==> src/rtl/and3_rr_arbiter.sv <==
`default_nettype none
// ============================================================================
// Module      : and3_rr_arbiter (with and3_datapath)
// Description : Round-robin shares one 3-input AND datapath among NUM_REQ
//               requesters; registered, id-tagged response channel.
// Revision    : 1.0 - initial release
// ============================================================================

module and3_datapath #(
    parameter int WIDTH = 8
) (
    input  logic [WIDTH-1:0] a,
    input  logic [WIDTH-1:0] b,
    input  logic [WIDTH-1:0] c,
    output logic [WIDTH-1:0] y
);
    assign y = a & b & c;
endmodule

module and3_rr_arbiter #(
    parameter int WIDTH   = 8,
    parameter int NUM_REQ = 3,
    parameter int ID_W    = 2,
    parameter int CNT_W   = 16
) (
    input  logic                     clk,
    input  logic                     rst_n,
    input  logic [NUM_REQ-1:0]       req_valid,
    output logic [NUM_REQ-1:0]       req_ready,
    input  logic [NUM_REQ*WIDTH-1:0] req_a,
    input  logic [NUM_REQ*WIDTH-1:0] req_b,
    input  logic [NUM_REQ*WIDTH-1:0] req_c,
    output logic                     rsp_valid,
    input  logic                     rsp_ready,
    output logic [WIDTH-1:0]         rsp_data,
    output logic [ID_W-1:0]          rsp_id,
    output logic [CNT_W-1:0]         done_count
);

    typedef enum logic [0:0] {
        IDLE = 1'b0,
        RESP = 1'b1
    } state_t;

    state_t            state;
    state_t            state_next;
    logic [ID_W-1:0]   ptr;
    logic [ID_W-1:0]   win;
    logic              found;
    logic              can_accept;
    logic              accept;
    logic              rsp_hs;
    logic [WIDTH-1:0]  sel_a;
    logic [WIDTH-1:0]  sel_b;
    logic [WIDTH-1:0]  sel_c;
    logic [WIDTH-1:0]  and_y;

    // Two passes: lanes at or above ptr first, then wrap to the lower lanes.
    always_comb begin
        win   = '0;
        found = 1'b0;
        for (int i = 0; i < NUM_REQ; i++) begin
            if (!found && req_valid[i] && (ID_W'(i) >= ptr)) begin
                found = 1'b1;
                win   = ID_W'(i);
            end
        end
        for (int i = 0; i < NUM_REQ; i++) begin
            if (!found && req_valid[i]) begin
                found = 1'b1;
                win   = ID_W'(i);
            end
        end
    end

    assign rsp_valid  = (state == RESP);
    assign can_accept = rst_n && ((state == IDLE) || rsp_ready);
    assign accept     = found && can_accept;
    assign rsp_hs     = rsp_valid && rsp_ready;

    always_comb begin
        req_ready = '0;
        sel_a     = '0;
        sel_b     = '0;
        sel_c     = '0;
        for (int i = 0; i < NUM_REQ; i++) begin
            req_ready[i] = accept && (win == ID_W'(i));
            if (win == ID_W'(i)) begin
                sel_a = req_a[i*WIDTH +: WIDTH];
                sel_b = req_b[i*WIDTH +: WIDTH];
                sel_c = req_c[i*WIDTH +: WIDTH];
            end
        end
    end

    and3_datapath #(
        .WIDTH (WIDTH)
    ) u_and3 (
        .a (sel_a),
        .b (sel_b),
        .c (sel_c),
        .y (and_y)
    );

    always_comb begin
        state_next = state;
        case (state)
            IDLE:    if (accept) state_next = RESP;
            RESP:    if (rsp_hs && !accept) state_next = IDLE;
            default: state_next = IDLE;
        endcase
    end

    always_ff @(posedge clk) begin
        if (!rst_n) begin
            state      <= IDLE;
            ptr        <= '0;
            rsp_data   <= '0;
            rsp_id     <= '0;
            done_count <= '0;
        end else begin
            state <= state_next;
            if (accept) begin
                rsp_data <= and_y;
                rsp_id   <= win;
                ptr      <= (win == ID_W'(NUM_REQ - 1)) ? '0 : win + ID_W'(1);
            end
            if (rsp_hs) begin
                done_count <= done_count + CNT_W'(1);
            end
        end
    end

endmodule
`default_nettype wire

==> config.mk <==
export PLATFORM = asap7
export DESIGN_NAME = and3_rr_arbiter
export DESIGN_NICKNAME = d
export VERILOG_FILES = /design/src/rtl/and3_rr_arbiter.sv
export SDC_FILE = /design/constraint.sdc
export NUM_CORES = 1
export LEC_CHECK = 0
export CAP_MARGIN = 5
export CORE_AREA = 1 1 7.6 7.8
export CORNER = WC
export DETAILED_ROUTE_END_ITERATION = 8
export DIE_AREA = 0 0 8.6 8.8
export DONT_BUFFER_PORTS = 1
export PLACE_DENSITY = 0.83
export SYNTH_ARGS = -nofsm -noshare
export SYNTH_HDL_FRONTEND = slang
export SYNTH_SLANG_ARGS = --single-unit
==> constraint.sdc <==
# times in ps, capacitances in fF
create_clock -name clk -period 370 [get_ports clk]
set_input_delay 74 -clock clk [delete_from_list [all_inputs] [get_ports clk]]
set_output_delay 74 -clock clk [all_outputs]
set_load 1 [all_outputs]
==> reports/results.tsv, run 1 <==
stage	metric	value	unit
run_status	status	finished, violations left	
run_status	failing checks	negative hold slack, negative setup slack	
grt	largest net degree at the start of global routing	30	
routing	vias	1872	
grt	first-pass GRT wire length	878	µm
cts	TritonCTS Buffers	3	
routing	initial drt markers	17	
critical_path	max incr delay on CP	108	ps
timing	Fin Hold WS	-14.0	ps
critical_path	slowest CP cell	OR5x2	
grt	gr usage total	9.11	%
place	Final Wtd Congestion	0.586	
layout	n_diodes	0	
min_path	Hold Path Class	primary input to flip-flop	
routing	WL M2	177	µm
logic_synthesis	Synth area leader	DFFHQNx1	
logic_synthesis	Primary FF master, synth	DFFHQNx1	
cts	cts hold-fix bufs	7	
cts	worst-skew pair later-pin latency	76	ps
logic_synthesis	Synth top area share	35.3	%
timing	post-route setup slack	-51.5	ps
timing	Finish-stage setup viols	22	
timing	RSZ-0062 raised after global routing	true	
critical_path	CP Launch Point	done_count[1]$_SDFFE_PN0P_	
place	DP Worst Slack	-47.9	ps
layout	filler instances	200	
logic_synthesis	Syn Inst Count	186	
min_path	hold_sp	rst_n	
routing	detail-routed net length per standard cell	2.16	µm
flow_run	# Max-Cap Violations	0	
cts	clock root buffer master	BUFx2	
critical_path	CP Capture Type	flip-flop	
logic_synthesis	main area contributors after synthesis	DFFHQNx1 35%, OA31x2 7.6%, AO21x1 6.8%, AND3x1 6.1%, INVx1 5.9%	
critical_path	critical-path cell list	OR3x1 > OR5x2 > BUFx3 > OR3x1 > XNOR2x1 > AND2x2	
routing	via/cell ratio	7.01	
routing	Routed M4 length	86	µm
layout	commonest non-fill, non-tap cells in the layout	31 x INVx1, 28 x BUFx2, 28 x DFFHQNx1	
layout	Final nets	298	
logic_synthesis	Mapped Area	23.1	µm²
critical_path	Data required, critical path	427	ps
routing	TritonRoute pass-1 iters	2	
logic_synthesis	syn_nets	264	
critical_path	CP bufs+invs	1	
logic_synthesis	post-synth cell types	25	
critical_path	Crit Path Class	flip-flop to flip-flop	
die	DIE WIDTH	8.60	µm
timing	Final min period	421	ps
layout	leading cell type in the layout, fill and taps excluded	INVx1	
die	die area	75.7	µm²
power	pwr/cell area	4650	nW/µm²
logic_synthesis	Post-synth ARST share	0	%
grt	number of global-route vias before repair	1902	
power	Pleak	357	nW
cts	TritonCTS Sinks	28	
die	Core Area	42.3	µm²
die	Initial Util	54.6	%
routing	DR WL M3	256	µm
cts	Clock Path Buffers	2	
logic_synthesis	Synth Warn #	1	
routing	remaining antenna violation count	0	
routing	DRC violations left	0	
timing	skew final	7.82	ps
critical_path	crit path max fanout	8	
routing	Post-Route WL	576	µm
layout	Layout area overhead	24.4	%
layout	final core utilization	67.9	%
timing	max-slew violation count	0	
critical_path	kind of cell adding the most delay to the critical path	simple AND/OR/NAND/NOR gates	
layout	share of cells above drive strength 1	42.0	%
timing	Worst-Margin Slew	120	ps
timing	f_max	2370	MHz
cts	CTS tree	done	
place	PortBufs	0	
critical_path	startpoint types	flip-flop	
critical_path	Worst EP arrival	479	ps
die	Boundary Pins	108	
logic_synthesis	Synth Area per Inst	0.124	µm²
die	Vert. Die Dim	8.80	µm
die	cell row count	24	
logic_synthesis	#FFs+latches synth	28	
power	peak supply drop	0.00156	V
cts	Reg clk slew, reported paths	71	ps
timing	fin crit share	114	%
cts	H-tree depth	1	
grt	grt ovf	0	
place	dpl hpwl	455	µm
logic_synthesis	sequential fraction of the synthesis area	35.3	%
critical_path	cell mode on critical path	OR3x1	
power	total power	0.134	mW
timing	slew margin rel.	62.5	%
timing	final hold vios	13	
critical_path	r2r startpoint	done_count[1]$_SDFFE_PN0P_	
[per-layer routing]
layer	track usage, %	vias to the layer above	part of all wire (%)
M1	-	710	-
M2	16.3	916	31
M3	18.6	185	44
M4	4.93	61	15
M5	4.83	0	9.7
M6	0	0	0
M7	0	-	0
[metrics by stage]
step / setup TNS [ps] / instances / instance area, µm²
2_1_floorplan: -329 / 186 / 23.1
3_3_place_gp: -208 / 240 / 24.9
3_5_place_dp: -272 / 240 / 24.9
4_1_cts: -514 / 263 / 28.1
5_1_grt: -676 / 267 / 28.8
6_report: -504 / 267 / 28.8
[cell usage after synthesis (3+ instances only)]
cell type	number
AND4x1	8
INVx1	31
OA31x2	8
XNOR2x2	3
AO21x1	18
DFFHQNx1	28
OAI21x1	5
NAND2x1	5
OR3x1	11
AND3x1	16
XNOR2x1	4
AND2x2	13
AND5x1	8
BUFx2	7
OA21x2	8
[cell type report]
type | instances | area, µm² | share of cell area [%]
inverter | 31 | 1.36 | 4.71
multi-input combinational | 119 | 14.6 | 50.6
sequential | 28 | 8.16 | 28.4
tap | 48 | 1.40 | 4.87
timing repair buffer | 37 | 2.96 | 10.3
clock buffer | 4 | 0.335 | 1.17
[repair_timing]
action / in CTS / in global routing
gates cloned: 0 / 0
setup endpoints to repair: 20 / 23
endpoints found under the hold margin: 20 / 13
resized for setup: 22 / 7
setup buffers: 12 / 7
pin swaps: 25 / 10
[cell families after synthesis]
kind of cell / synth area share (%)
xor+xnor: 5.11
flops: 35.3
compound gates: 21.6
buf+inv: 8.70
simple gates: 29.3
[power by group]
part | switching (mW) | internal [mW] | leakage, nW
clock network | 0.0200 | 0.0104 | 4.71
registers | 0.00117 | 0.0744 | 75.0
logic | 0.0124 | 0.0150 | 277
[final timing paths]
kind	to	slack [ps]	cells past startpoint
hold reg to reg	done_count[12]$_SDFFE_PN0P_	103	2
hold / removal	done_count[12]$_SDFFE_PN0P_	-14	1
setup / recovery	done_count[7]$_SDFFE_PN0P_	-51	6
setup reg to reg	done_count[7]$_SDFFE_PN0P_	-51	6
[worst register-to-register path: stages (launching register included)]
cell      delay (ps)
DFFHQNx1          94
OR3x1             53
OR5x2            108
BUFx3             46
OR3x1             52
XNOR2x1           19
AND2x2            32
[state kept, by name (all words and copies together), names as in the netlist]
name / count
rsp_valid: 1
done_count: 16
ptr: 2
rsp_data: 8
rsp_id: 1
Power figures use the tool's default switching activity.
==> inputs of run 2 (changes only) <==
--- a/config.mk
+++ b/config.mk
@@ -11,6 +11,7 @@
 export DETAILED_ROUTE_END_ITERATION = 8
 export DIE_AREA = 0 0 8.6 8.8
 export DONT_BUFFER_PORTS = 1
+export MAX_ROUTING_LAYER = M5
 export PLACE_DENSITY = 0.83
 export SYNTH_ARGS = -nofsm -noshare
 export SYNTH_HDL_FRONTEND = slang
==> run 2 against run 1 <==
The flow still finishes with violations (negative hold slack, negative setup slack). Total power grew 0.82%. Hold slack gained 0.73 ps. Combinational power rose by 4%. Critical path type unchanged. Largest power group unchanged.
==> reports/results.tsv, run 2 (synthesized netlist as in run 1, its figures left out) <==
stage	metric	value	unit	change
timing	RSZ-0062 raised after global routing	true		
die	Vert. Die Dim	8.80	µm	unchanged
critical_path	slowest CP cell	OR5x2		
critical_path	startpoint types	flip-flop		
routing	detail-routed net length per standard cell	2.24	µm	+3.6%
cts	worst-skew pair later-pin latency	76	ps	about the same
timing	Finish-stage setup viols	22		unchanged
layout	leading cell type in the layout, fill and taps excluded	INVx1		
min_path	hold-critical path depth	1		unchanged
place	PortBufs	0		unchanged
cts	H-tree depth	1		unchanged
timing	fin crit share	114	%	+0.25 points
grt	number of global-route vias before repair	1906		+0.21%
critical_path	kind of cell adding the most delay to the critical path	simple AND/OR/NAND/NOR gates		
min_path	Hold Path Class	primary input to flip-flop		
critical_path	max incr delay on CP	108	ps	about the same
power	pwr/cell area	4670	nW/µm²	+0.62%
timing	final hold vios	14		+1
timing	max-slew violation count	0		unchanged
critical_path	R2R cell count	6		unchanged
layout	final core utilization	68.1	%	+0.14 points
critical_path	CP Depth	6		unchanged
layout	max reg flops	16		unchanged
routing	initial drt markers	30		+13
layout	commonest non-fill, non-tap cells in the layout	31 x INVx1, 28 x DFFHQNx1, 26 x BUFx2		
place	Placed Cells	240		unchanged
grt	gr usage total	11.9	%	+2.8 points
critical_path	FF-to-FF End	done_count[7]$_SDFFE_PN0P_		
power	Pleak	362	nW	+1.4%
timing	slew margin rel.	77.9	%	+15 points
layout	Final nets	298		unchanged
critical_path	CP bufs+invs	1		unchanged
timing	f_max	2370	MHz	-0.22%
timing	Fin Hold WS	-13.2	ps	+0.733 ps
grt	first-pass GRT wire length	873	µm	-0.57%
place	dpl hpwl	456	µm	about the same
run_status	status	finished, violations left		
critical_path	CP Capture Type	flip-flop		
cts	TritonCTS Buffers	3		unchanged
die	Initial Util	54.6	%	unchanged
layout	Layout area overhead	24.7	%	
critical_path	Data required, critical path	428	ps	about the same
die	cell row count	24		unchanged
layout	Biggest register	done_count		
critical_path	cell mode on critical path	OR3x1		
grt	largest net degree at the start of global routing	30		unchanged
die	die area	75.7	µm²	unchanged
layout	Post-Layout Cell Count	267		unchanged
critical_path	Worst EP arrival	480	ps	about the same
layout	Regs by FF count	done_count: 16 flops, rsp_data: 8 flops, ptr: 2 flops		
flow_run	# Max-Cap Violations	0		unchanged
place	Final Wtd Congestion	0.608		+3.8%
critical_path	Crit Path Class	flip-flop to flip-flop		
routing	vias	1906		+1.8%
routing	via/cell ratio	7.14		+1.8%
routing	DRC violations left	0		unchanged
critical_path	CP Launch Point	done_count[1]$_SDFFE_PN0P_		
cts	CTS tree	done		
layout	share of cells above drive strength 1	42.0	%	unchanged
grt	grt ovf	0		unchanged
power	peak supply drop	0.00146	V	-5.9%
cts	Reg clk slew, reported paths	71	ps	about the same
min_path	hold_sp	rst_n		
power	total power	0.135	mW	+0.82%
critical_path	crit path max fanout	8		unchanged
cts	clock root buffer master	BUFx2		
timing	Worst-Margin Slew	70.9	ps	-49.1 ps
timing	skew final	8.10	ps	+0.284 ps
timing	Final min period	422	ps	+0.914 ps
routing	TritonRoute pass-1 iters	4		+2
die	Boundary Pins	108		unchanged
critical_path	CP Capture Point	done_count[7]$_SDFFE_PN0P_		
critical_path	r2r setup slk	-52	ps	about the same
die	DIE WIDTH	8.60	µm	unchanged
layout	n_diodes	0		unchanged
cts	Clock Path Buffers	2		unchanged
routing	Post-Route WL	597	µm	+3.6%
critical_path	r2r startpoint	done_count[1]$_SDFFE_PN0P_		
die	Core Area	42.3	µm²	unchanged
place	DP Worst Slack	-47.8	ps	+0.190 ps
cts	TritonCTS Sinks	28		unchanged
critical_path	critical-path cell list	OR3x1 > OR5x2 > BUFx3 > OR3x1 > XNOR2x1 > AND2x2		
timing	post-route setup slack	-52.4	ps	-0.914 ps
routing	remaining antenna violation count	0		unchanged
run_status	failing checks	negative hold slack, negative setup slack		
-- run 2: cell count changes in the layout (fill, tap and decap cells not counted) --
cell / before / now
BUFx2: 28 / 26
BUFx4f: 2 / 1
AND5x2: 8 / 7
AND5x1: 0 / 1
AND2x4: 3 / 2
BUFx6f: 1 / 5
NAND2x1: 5 / 4
NAND2x2: 0 / 1
AND2x2: 10 / 11
BUFx3: 10 / 9
-- run 2: cell type report --
type,instances,area (µm²)
repair buffers,37,3.19
inverters,31,1.36
well taps,48,1.40
flip-flops and latches,28,8.16
multi-input cells,119,14.4
fillers,203,13.5
clock buffers,4,0.335
-- run 2: routing by layer --
layer | vias up | routed length [µm] | GRT usage (%)
M7 | - | 0 | -
M3 | 196 | 268 | 18.3
M2 | 939 | 185 | 17.9
M4 | 60 | 87 | 4.18
M6 | 0 | 0 | -
M5 | 0 | 55 | 4.14
M1 | 711 | - | -
-- run 2: worst min path at each step --
stage / slack, ps / to
after floorplan: 98 / done_count[4]$_SDFFE_PN0P_
after global placement: 79 / done_count[0]$_SDFFE_PN0P_
after detailed placement: 79 / done_count[0]$_SDFFE_PN0P_
after CTS: -17 / done_count[12]$_SDFFE_PN0P_
after global routing: -25 / done_count[12]$_SDFFE_PN0P_
final: -13 / done_count[4]$_SDFFE_PN0P_
-- run 2: power by group --
part	leakage (nW)	internal, mW	switching [mW]
Sequential	75.0	0.0744	0.00115
Clock	4.71	0.0104	0.0200
Combinational	282	0.0158	0.0127
Total	362	0.101	0.0338
-- run 2: worst register-to-register path: stages, from the launching register on --
cell and delay (ps):
DFFHQNx1 94, OR3x1 53, OR5x2 108, BUFx3 46, OR3x1 52, XNOR2x1 19
AND2x2 33
-- run 2: through the flow --
stage	TNS (ps)	hold WS (ps)	area, µm²
after global placement	-208	78.7	24.9
after global routing	-681	-24.8	28.8
after CTS	-525	-16.8	27.1
after detailed placement	-271	79.5	24.9
final	-498	-13.2	28.8
after floorplan	-329	98.5	23.1
-- run 2: timing repair --
item	CTS	global route
hold buffers	4	2
setup buffers	12	6
setup endpoints to repair	22	23
endpoints found under the hold margin	20	16
pin swaps	23	28
resized for setup	13	23
